**config.mk**
```make
export PLATFORM = asap7
export DESIGN_NAME = data_mem_arbiter
export DESIGN_NICKNAME = d
export VERILOG_FILES = /design/src/rtl/data_mem_arbiter.sv
export SDC_FILE = /design/constraint.sdc
export NUM_CORES = 1
export LEC_CHECK = 0
export BUFFER_PORTS_ARGS = -buffer_cell BUFx2_ASAP7_75t_R
export CAP_MARGIN = 20
export CORE_MARGIN = 0.5
export CORE_UTILIZATION = 35
export CORNER = BC
export DETAILED_ROUTE_END_ITERATION = 8
export GPL_TIMING_DRIVEN = 0
export HOLD_SLACK_MARGIN = 15.0
export PLACE_DENSITY = 0.65
export SLEW_MARGIN = 5
export SYNTH_ARGS = -nofsm -noshare
export SYNTH_HDL_FRONTEND = slang
export SYNTH_SLANG_ARGS = --single-unit
```
**constraint.sdc**
```tcl
# times in ps, capacitances in fF
create_clock -name Clock -period 230 [get_ports Clock]
set_input_delay 46 -clock Clock [delete_from_list [all_inputs] [get_ports Clock]]
set_output_delay 46 -clock Clock [all_outputs]
set_load 0.5 [all_outputs]
```
**src/rtl/data_mem_arbiter.sv**
```systemverilog
// Round-robin arbiter and access sequencer sharing the single-ported DataMemory between the
// CPU MEM stage (requester 0) and the loader/debug DMA port (requester 1).
module data_mem_arbiter (
    input  logic        Clock,
    input  logic        Reset,

    input  logic        Req0,
    input  logic        We0,
    input  logic [1:0]  Cmd0,
    input  logic        Unsigned0,
    input  logic [31:0] Addr0,
    input  logic [31:0] WData0,
    output logic        Gnt0,
    output logic        Ack0,
    output logic        Err0,
    output logic [31:0] RData0,

    input  logic        Req1,
    input  logic        We1,
    input  logic [1:0]  Cmd1,
    input  logic        Unsigned1,
    input  logic [31:0] Addr1,
    input  logic [31:0] WData1,
    output logic        Gnt1,
    output logic        Ack1,
    output logic        Err1,
    output logic [31:0] RData1,

    output logic        Mem_R_en,
    output logic        Mem_W_en,
    output logic [31:0] Mem_Address,
    output logic [31:0] Mem_W_data,
    output logic [1:0]  Mem_ReadCommand,
    output logic [1:0]  Mem_WriteCommand,
    input  logic [31:0] Mem_R_data
);

    typedef enum logic [1:0] {StIdle, StIssue, StResp} state_e;

    localparam logic [1:0] CmdWord = 2'd0;
    localparam logic [1:0] CmdHalf = 2'd1;
    localparam logic [1:0] CmdByte = 2'd2;

    state_e      r_state, w_state_next;
    logic        r_last, r_sel, r_we, r_uns, r_legal;
    logic [1:0]  r_cmd;
    logic [31:0] r_addr, r_wdata;

    logic        w_any, w_win, w_arb, w_legal;
    logic        w_we, w_uns;
    logic [1:0]  w_cmd;
    logic [31:0] w_addr, w_wdata;
    logic        w_mem_on, w_ack, w_err;
    logic [31:0] w_ext;

    // Arbitration: a lone requester wins; on a tie the one not granted last time wins.
    always_comb begin
        w_any   = Req0 | Req1;
        w_win   = (Req0 && Req1) ? ~r_last : Req1;
        w_we    = w_win ? We1       : We0;
        w_cmd   = w_win ? Cmd1      : Cmd0;
        w_uns   = w_win ? Unsigned1 : Unsigned0;
        w_addr  = w_win ? Addr1     : Addr0;
        w_wdata = w_win ? WData1    : WData0;
        w_arb   = (r_state != StIssue) && w_any;
        case (w_cmd)
            CmdWord: w_legal = (w_addr[1:0] == 2'b00);
            CmdHalf: w_legal = ~w_addr[0];
            CmdByte: w_legal = 1'b1;
            default: w_legal = 1'b0;
        endcase
    end

    always_ff @(posedge Clock or negedge Reset) begin
        if (!Reset) begin
            r_state <= StIdle;
        end else begin
            r_state <= w_state_next;
        end
    end

    always_comb begin
        w_state_next = r_state;
        unique case (r_state)
            StIdle:  w_state_next = w_any ? StIssue : StIdle;
            StIssue: w_state_next = StResp;
            StResp:  w_state_next = w_any ? StIssue : StIdle;
            default: w_state_next = StIdle;
        endcase
    end

    always_ff @(posedge Clock or negedge Reset) begin
        if (!Reset) begin
            r_last  <= 1'b1;
            r_sel   <= 1'b0;
            r_we    <= 1'b0;
            r_cmd   <= 2'd0;
            r_uns   <= 1'b0;
            r_addr  <= 32'h0;
            r_wdata <= 32'h0;
            r_legal <= 1'b0;
        end else if (w_arb) begin
            r_last  <= w_win;
            r_sel   <= w_win;
            r_we    <= w_we;
            r_cmd   <= w_cmd;
            r_uns   <= w_uns;
            r_addr  <= w_addr;
            r_wdata <= w_wdata;
            r_legal <= w_legal;
        end
    end

    // Load data arrives right-aligned; only the extension is done here.
    always_comb begin
        case (r_cmd)
            CmdWord: w_ext = Mem_R_data;
            CmdHalf: w_ext = r_uns ? {16'h0, Mem_R_data[15:0]}
                                   : {{16{Mem_R_data[15]}}, Mem_R_data[15:0]};
            CmdByte: w_ext = r_uns ? {24'h0, Mem_R_data[7:0]}
                                   : {{24{Mem_R_data[7]}}, Mem_R_data[7:0]};
            default: w_ext = 32'h0;
        endcase
    end

    always_comb begin
        w_mem_on         = (r_state == StIssue) && r_legal;
        w_ack            = (r_state == StResp) && r_legal;
        w_err            = (r_state == StResp) && !r_legal;

        Gnt0             = (r_state == StIssue) && !r_sel;
        Gnt1             = (r_state == StIssue) && r_sel;
        Ack0             = w_ack && !r_sel;
        Ack1             = w_ack && r_sel;
        Err0             = w_err && !r_sel;
        Err1             = w_err && r_sel;
        RData0           = (w_ack && !r_we && !r_sel) ? w_ext : 32'h0;
        RData1           = (w_ack && !r_we && r_sel) ? w_ext : 32'h0;

        Mem_R_en         = w_mem_on && !r_we;
        Mem_W_en         = w_mem_on && r_we;
        Mem_Address      = w_mem_on ? r_addr : 32'h0;
        Mem_W_data       = w_mem_on ? r_wdata : 32'h0;
        Mem_ReadCommand  = w_mem_on ? r_cmd : 2'd0;
        Mem_WriteCommand = w_mem_on ? r_cmd : 2'd0;
    end

endmodule

```
==> results of run 1 <==
==> cell families after synthesis <==
kind of cell           after synthesis  share of synthesized area (%)
AOI/OAI and AO/OA                  173                           26.5
buffers and inverters              126                           9.45
DFF                                 73                           37.8
other                                1                         0.0597
and+or+nand+nor                    219                           26.2
==> stage by stage <==
| stage | instances | setup TNS [ps] |
|---|---|---|
| 2_1_floorplan | 664 | 0 |
| 3_3_place_gp | 1081 | -545 |
| 3_5_place_dp | 1081 | -564 |
| 4_1_cts | 1119 | -2639 |
| 5_1_grt | 1127 | -3601 |
| 6_report | 1127 | -2440 |
==> synthesized netlist by cell type (all sizes together), types with 3 or more instances <==
cell,number,share of area (%)
AND4,3,0.42
AOI21,69,11
BUF,48,4.8
NOR2,67,8.0
OAI21,4,0.64
AND2,50,6.0
INV,78,4.7
NAND2,71,8.5
OA211,69,11
OA21,5,0.70
DFFASRHQN,73,38
AND3,26,3.1
AO21,25,3.0
==> worst register-to-register path: stages, from the launching register on <==
cell,delay [ps]
DFFASRHQNx1,48
BUFx3,19
BUFx6f,13
INVx3,7
NAND2x2,7
BUFx3,15
OA21x2,22
BUFx2,31
OA211x2,36
AOI21x1,9
==> power breakdown <==
part	switching [W]	leakage, nW	internal [W]
Sequential	0.000112	8.80	0.000585
Combinational	0.000374	54.2	0.000366
Clock	0.000178	1.52	0.000185
==> area by class of cell <==
type / instances / area [µm²] / area share [%]
multi-input combinational: 392 / 40.0 / 35.9
sequential: 73 / 27.7 / 24.9
timing repair buffer: 342 / 27.4 / 24.7
buffer: 47 / 4.48 / 4.03
inverter: 78 / 3.50 / 3.15
tie: 73 / 3.19 / 2.87
tap: 106 / 3.09 / 2.78
clock buffer: 13 / 1.63 / 1.47
clock inverter: 3 / 0.248 / 0.223
==> per-layer routing <==
metal | share of wire, % | global-route usage (%) | wire length (µm)
M6 | 0 | 0 | 0
M5 | 4.6 | 3.71 | 102
M2 | 38 | 24.7 | 832
M3 | 45 | 20.9 | 1000
M4 | 12 | 5.01 | 269
M7 | 0 | 0 | 0
==> registers in the layout (all words and copies together) (netlist names) <==
| name | count |
|---|---|
| r_addr | 32 |
| r_cmd | 2 |
| r_last | 1 |
| r_legal | 1 |
| r_sel | 1 |
| r_state | 2 |
| r_uns | 1 |
| r_wdata | 32 |
| r_we | 1 |
==> how the worst max path moves through the flow <==
stage | startpoint | end | slack [ps] | depth (start not counted)
finish | r_state[0] | RData1[5] | -25 | 6
global route | r_legal | RData1[5] | -34 | 6
CTS | r_state[1] | Mem_WriteCommand[1] | -26 | 7
detailed placement | r_state[1] | Mem_WriteCommand[0] | -34 | 7
global placement | r_state[1] | Mem_WriteCommand[0] | -34 | 7
floorplan | r_state[1] | Mem_WriteCommand[0] | 10 | 6
==> timing repair <==
action	in CTS	in global routing
pin swaps	34	18
endpoints found under the hold margin	1	8
hold buffers	1	2
resized for setup	140	20
setup buffers	16	4
cloned	6	0
setup endpoints to repair	134	135
==> flow_summary.toml, run 1 <==
[status]
outcome = "complete, but fails checks"
violations = "negative setup slack"

[critical_path]
timing.critical_path.max_delay_family = "simple AND/OR/NAND/NOR gates"
timing.critical_path.required_ps = 184
r2r-start = "r_state[0]"
critical-path-slowest-cell = "DFFASRHQNx1"
worst_r2r_path_depth = 9
crit_fanout = 6
timing.critical_path.cells = "BUFx3, AND3x4, AND3x4, BUFx6f, AND3x1, BUFx3"
ff2ff_setup_slack_ps = 9
critPathArrivalTime_ps = 209
critPathBufInv = 3
crit_path_max_incr_delay_ps = 47
worst_setup_path_end_kind = "output pin"
critPathLaunchType = "register"
worst-setup-path-type = "reg2out"
r2r_end = "r_wdata[13]"

[power_and_ir_drop]
irDropWorstVdd_mv = 4.05
totalPowerFinal_w = 0.00180
total_leakage_power_nw = 64.5
pwr_density_cell_nw_per_um2 = 16200

[yosys]
synth_sequential_area_ratio_pct = 37.8
synthesis.area_um2 = 73.3
synth_cell_type_count = 18
syn_inst = 592
synth_seq_cells = 73
async_reset_ff_share_pct = 100
avgSynthCellArea_um2 = 0.124
ys.flop_type = "DFFASRHQNx1"
synth.yosys.warnings = 1

[sta]
fmax_mhz = 3910
final-hold-violation-count = 0
final_slew_violations = 0
fin_crit_sh_pct = 111
final.hold.worst_slack_ps = 17.0
worst_slack_ps = -25.5
setup_violations = 133
rsz0062_at_grt = "yes"
relative_slew_slack_pct = 80.0
fin_crit_ps = 255
worstMarginPinSlew_ps = 64.0
fin_worst_skew_ps = 2.14

[cts]
cts_buffers = 9
cts_tree = "built"
cts_buffer_depth = 2
htree_num_levels = 3
cts.clk_slew.worst_paths_ps = 18
clock-sinks = 73
clock_network_latency_to_the_later_pin_of_the_worst_skew_pair_ps = 47
cts.root.buffer_cell = "BUFx4"

[final_layout]
layout-drive-gt1-share_pct = 53.4
mostFrequentLayoutCell = "BUFx2"
insertedDiodeCount = 0
area_growth_syn_to_layout_pct = 51.8
fin_nets = 1188
final_core_utilization_pct = 53.9
final_area_um2 = 111
filler_cell_count = 1226
final_cell_mix = "BUFx2, BUFx3, INVx1, DFFASRHQNx1, TIEHIx1"

[floorplanning]
chipHeight_um = 15.5
die_w_um = 15.5
initial_utilization_pct = 35.5
fp.coreArea_um2 = 206
floorplan.rows = 53
floorplan.io_pins = 312
fp.dieArea_um2 = 239

[grt]
gr-total-overflow = 0
grt_pass1_wl_um = 3360
grt_pass1_vias = 6688
grt_start_max_net_pins = 74
track_usage_pct = 11.0

[placement]
placed_area_um2 = 102
port_buffers = 311
pre_cts_slack_ps = -34.3
dpl_hpwl_um = 1710
gp_congestion = 0.552

[detailed_routing]
drt_wl_total_um = 2200
first_iter_violations = 104
drt-pass1-iter-count = 4
routed_wire_length_per_instance_um = 1.96
post_drt_via_cell_ratio = 6.15
drcViolationCount = 0
antenna_violating_nets_post_route = 0
dr_total_vias = 6934

[flow_run]
cap_violations = 0

[hold_path]
min-delay-path-class = "in2async"
Power figures use the tool's default switching activity.
==> run 2, diff against run 1 <==
- CORE_UTILIZATION: 35 -> 45
- PLACE_DENSITY: 0.65 -> 0.8
==> run 2 against run 1 <==
Compared with the run above:
- the flow still finishes with violations (negative setup slack)
- fmax shrank 0.54%
- wire length shrank 0.41%
- critical path depth grew 2
- final area grew 5.3%
- sequential share of layout area shrank 1.3 points
- clock skew grew 0.45 ps
- via count grew 3.2%
- combinational power grew 12%
- setup slack lost 1.4 ps
- critical path type unchanged
- largest cell class unchanged
==> flow_summary.toml, run 2 (synthesized netlist as in run 1, its figures left out) <==
[detailed_routing]
routed_wire_length_per_instance_um = 1.96
route.layer.m2.wl_um = 715
first_iter_violations = 198
dr_total_vias = 7153
route.m4.wl_um = 266
drcViolationCount = 0
antenna_violating_nets_post_route = 0
drt_wl_total_um = 2200
post_drt_via_cell_ratio = 6.39
drt-pass1-iter-count = 4
routed_wl_m3_um = 1110

[floorplanning]
fp.dieArea_um2 = 189
die_w_um = 13.8
floorplan.rows = 47
fp.coreArea_um2 = 161
chipHeight_um = 13.8
initial_utilization_pct = 45.5
floorplan.io_pins = 312

[grt]
track_usage_pct = 13.7
gr-total-overflow = 0
grt_start_max_net_pins = 74
grt_pass1_wl_um = 3330
grt_pass1_vias = 6787

[sta]
fin_crit_sh_pct = 112
final.hold.worst_slack_ps = 17.5
setup_violations = 133
fmax_mhz = 3890
rsz0062_at_grt = "yes"
fin_worst_skew_ps = 2.59
final_slew_violations = 0
worst_slack_ps = -26.8
fin_crit_ps = 257
relative_slew_slack_pct = 82.5
final-hold-violation-count = 0
worstMarginPinSlew_ps = 56.0

[placement]
gp_congestion = 0.584
dpl_hpwl_um = 1650
pre_cts_slack_ps = -23.0
port_buffers = 311

[final_layout]
area_growth_syn_to_layout_pct = 59.9
mostFrequentLayoutCell = "BUFx2"
reg.largest.list = "r_addr x32, r_wdata x32"
layout-drive-gt1-share_pct = 59.6
fin_nets = 1192
final_cell_mix = "BUFx2, BUFx3, INVx1, DFFASRHQNx1, TIEHIx1"
insertedDiodeCount = 0

[power_and_ir_drop]
pwr_density_cell_nw_per_um2 = 16200
power.switching_w = 0.000745
irDropWorstVdd_mv = 4.74
share_seq_of_total_power_pct = 38.8
p_clk_share_pct = 17.4
cell_internal_pwr_w = 0.00115
p_comb_share_pct = 43.9
total_leakage_power_nw = 72.5
power.share.switching_pct = 39.3

[cts]
cts.clk_slew.worst_paths_ps = 18
htree_num_levels = 3
cts_tree = "built"
clock_network_latency_to_the_later_pin_of_the_worst_skew_pair_ps = 47
clock-sinks = 73
cts.root.buffer_cell = "BUFx4"
cts_buffer_depth = 2
cts_buffers = 9

[status]
outcome = "complete, but fails checks"
violations = "negative setup slack"

[flow_run]
cap_violations = 0

[critical_path]
crit_fanout = 6
worst_setup_path_end_kind = "output pin"
timing.critical_path.required_ps = 184
worst-setup-path-type = "reg2out"
critPathLaunchType = "register"
critPathArrivalTime_ps = 211

[hold_path]
min-delay-path-class = "in2reg"
[run 2: cell count changes in the layout (fill, tap and decap cells not counted), sizes merged]
cell / change
INV: +2
BUF: +2
[run 2: layout make-up]
class                   instances  area, µm²
clock buffers                  11       1.22
plain buffers                  48       5.18
flip-flops and latches         73       27.7
repair buffers                345       29.7
tie cells                      73       3.19
inverters                      78       3.50
clock inverters                 5      0.452
multi-input cells             392       43.5
fillers                       798       43.9
well taps                      94       2.74
[run 2: worst paths after layout]
| path | cells after the start | start | endpoint | slack (ps) |
|---|---|---|---|---|
| min | 2 | Req1 | r_state[0] | 17 |
| max in group asynchronous | 5 | Reset | r_addr[14] | 149 |
| min reg2reg | 1 | r_uns | r_uns | 43 |
| max reg2reg | 7 | r_state[0] | r_wdata[6] | 26 |
| min in group asynchronous | 4 | Reset | r_wdata[8] | 28 |
| max | 8 | r_cmd[0] | RData1[16] | -27 |
[run 2: what timing repair did]
item | 4_1_cts | 5_1_grt
endpoints found under the setup margin | 133 | 134
pin swaps | 11 | 22
setup buffers | 17 | 4
gates cloned | 7 | 4
hold endpoints to repair | 0 | 26
hold buffers | 0 | 4
gates resized for setup | 218 | 91
[run 2: worst max-delay path: stages (launching register included)]
cell and delay, ps:
DFFASRHQNx1 40, BUFx3 18, INVx2 5, AND3x1 17, OA21x2 22, BUFx6f 16, AO21x1 15, AND2x2 16
BUFx3 11
[run 2: routing by layer]
| metal | track usage [%] | up-vias | part of all wire [%] |
|---|---|---|---|
| M3 | 28.1 | 565 | 50 |
| M1 | - | 2712 | - |
| M4 | 5.98 | 148 | 12 |
| M2 | 28.0 | 3728 | 33 |
| M7 | 0 | - | 0 |
| M5 | 4.69 | 0 | 4.8 |
| M6 | 0 | 0 | 0 |
[run 2: metrics by stage]
stage	instances	TNS (ps)	area (µm²)	utilization, %	power, W
finish	1119	-2188	117	72.7	0.00190
global route	1119	-2987	117	72.7	0.00195
CTS	1109	-2349	112	69.8	0.00183
detailed placement	1069	-214	102	63.2	0.00136
global placement	1069	-191	102	63.2	0.00135
floorplan	664	0	76.4	-	0.00115
[run 2: power groups by stage]
stage,Clock [W],Combinational [W],Sequential (W)
2_1_floorplan,0,0.000455,0.000699
3_3_place_gp,0,0.000644,0.000710
5_1_grt,0.000346,0.000864,0.000742
4_1_cts,0.000332,0.000783,0.000718
6_report,0.000330,0.000832,0.000736
3_5_place_dp,0,0.000650,0.000713
==> run 3, diff against run 2 <==
- CORE_UTILIZATION: 45 -> 43
- clock period: 230 -> 220 ps (I/O delays scaled with it)
==> run 3 against run 2 <==
Compared with the run above:
- clock-buffer cell count stayed put
- the flow still finishes with violations (negative setup slack)
- clock skew up 0.79 ps
- global-route usage is 0.77 points lower
- critical endpoint is now RData0[6]
- hold slack gained 3.3 ps
- non-clock buffer count decreased by 9
- register-to-register slack got worse by 15 ps
==> flow_summary.toml, run 3 (synthesized netlist as in run 1, its figures left out) <==
[detailed_routing]
drcViolationCount = 0
post_drt_via_cell_ratio = 6.29
routed_wire_length_per_instance_um = 1.90
route.layer.m2.wl_um = 729
drt-pass1-iter-count = 4
uppermost_signal_routing_layer_after_detailed_routing = "M5"
drt_wl_total_um = 2110
first_iter_violations = 131
dr_total_vias = 6987
routed_wl_m3_um = 970
antenna_violating_nets_post_route = 0
route.m4.wl_um = 285

[cts]
htree_num_levels = 3
cts_buffer_depth = 2
clock_network_latency_to_the_later_pin_of_the_worst_skew_pair_ps = 48
cts.clk_slew.worst_paths_ps = 18
cts_tree = "built"
cts.root.buffer_cell = "BUFx4"
clock-sinks = 73
cts_buffers = 9

[hold_path]
min-delay-path-class = "in2reg"

[power_and_ir_drop]
share_seq_of_total_power_pct = 39.6
totalPowerFinal_w = 0.00189
p_clk_share_pct = 18.1
irDropWorstVdd_mv = 4.66
power.switching_w = 0.000717
power.share.switching_pct = 37.9
cell_internal_pwr_w = 0.00118
pwr_density_cell_nw_per_um2 = 16900
p_comb_share_pct = 42.3
total_leakage_power_nw = 65.5

[sta]
fin_crit_sh_pct = 116
rsz0062_at_grt = "yes"
fin_worst_skew_ps = 3.38
final.hold.worst_slack_ps = 20.7
worst_slack_ps = -35.8
finalSetupTns_ps = -4167
relative_slew_slack_pct = 56.1
setup_violations = 136
final-hold-violation-count = 0
worstMarginPinSlew_ps = 141
fmax_mhz = 3910
final_slew_violations = 0
fin_crit_ps = 256

[critical_path]
crit_fanout = 6
timing.critical_path.required_ps = 176
worst_setup_path_end_kind = "output pin"
critPathArrivalTime_ps = 212
worst-setup-path-type = "reg2out"
critPathLaunchType = "register"

[floorplanning]
initial_utilization_pct = 43.6
floorplan.rows = 48
fp.dieArea_um2 = 197
floorplan.io_pins = 312
die_w_um = 14.1
fp.coreArea_um2 = 168
chipHeight_um = 14.1

[final_layout]
final_core_utilization_pct = 66.5
mostFrequentLayoutCell = "BUFx2"
fin_nets = 1183
area_growth_syn_to_layout_pct = 52.5
layout-drive-gt1-share_pct = 55.3
reg.largest.list = "r_addr x32, r_wdata x32"
final_area_um2 = 112
insertedDiodeCount = 0
final_cell_mix = "BUFx2, BUFx3, INVx1"

[status]
outcome = "complete, but fails checks"
violations = "negative setup slack"

[placement]
gp_congestion = 0.576
dpl_hpwl_um = 1650
port_buffers = 311
placed_area_um2 = 102

[grt]
gr-total-overflow = 0
grt_start_max_net_pins = 74
grt_pass1_wl_um = 3190
grt_pass1_vias = 6612
track_usage_pct = 12.9

[flow_run]
cap_violations = 0
## run 3: cell count changes in the layout (fill, tap and decap cells not counted), sizes merged
cell	delta
INV	-1
BUF	-9
## run 3: worst paths after layout
path / startpoint / to / slack [ps] / depth (start not counted)
setup / recovery: r_state[1] / RData0[6] / -36 / 6
hold / removal: WData1[24] / r_wdata[24] / 21 / 4
setup reg to reg: r_state[0] / r_wdata[6] / 10 / 7
hold reg to reg: r_addr[28] / r_addr[28] / 40 / 1
max in group asynchronous: Reset / r_last / 107 / 3
min in group asynchronous: Reset / r_wdata[16] / 22 / 2
## run 3: critical path: stages (launching register included)
cell         delay, ps
DFFASRHQNx1         54
INVx2               14
AND3x4              22
AND3x4              26
BUFx6f              16
AND3x1              18
BUFx3               12
## run 3: routing by layer
metal  vias to the layer above  global-route usage, %
M1                        2693                      -
M2                        3562                   28.7
M3                         564                   24.7
M4                         168                   5.01
M5                           0                   5.27
M6                           0                      0
M7                           -                      0
## run 3: power by group through the flow
stage,sequential (W),combinational [W],clock [W]
2_1_floorplan,0.000731,0.000476,0
3_3_place_gp,0.000743,0.000674,0
6_report,0.000749,0.000801,0.000342
5_1_grt,0.000756,0.000836,0.000362
3_5_place_dp,0.000745,0.000681,0
4_1_cts,0.000744,0.000771,0.000345
## run 3: through the flow
step	setup WS (ps)	std cells
final	-35.8	1111
after global routing	-43.8	1111
after CTS	-35.0	1105
after detailed placement	-36.3	1071
after global placement	-36.6	1071
after floorplan	2.47	664
## run 3: what timing repair did
action	in CTS	in global routing
setup buffers	12	4
endpoints found under the hold margin	1	3
gates resized for setup	135	38
pin swaps	8	3
hold buffers	2	1
gates cloned	5	1
endpoints found under the setup margin	136	138
## run 3: cell type report
cell class | instances | area (µm²)
tap | 96 | 2.80
fill | 936 | 56.3
timing repair buffer | 336 | 27.1
clock buffer | 11 | 1.33
clock inverter | 4 | 0.321
tie | 73 | 3.19
multi-input combinational | 392 | 41.0
buffer | 48 | 4.84
inverter | 78 | 3.44
sequential | 73 | 27.7
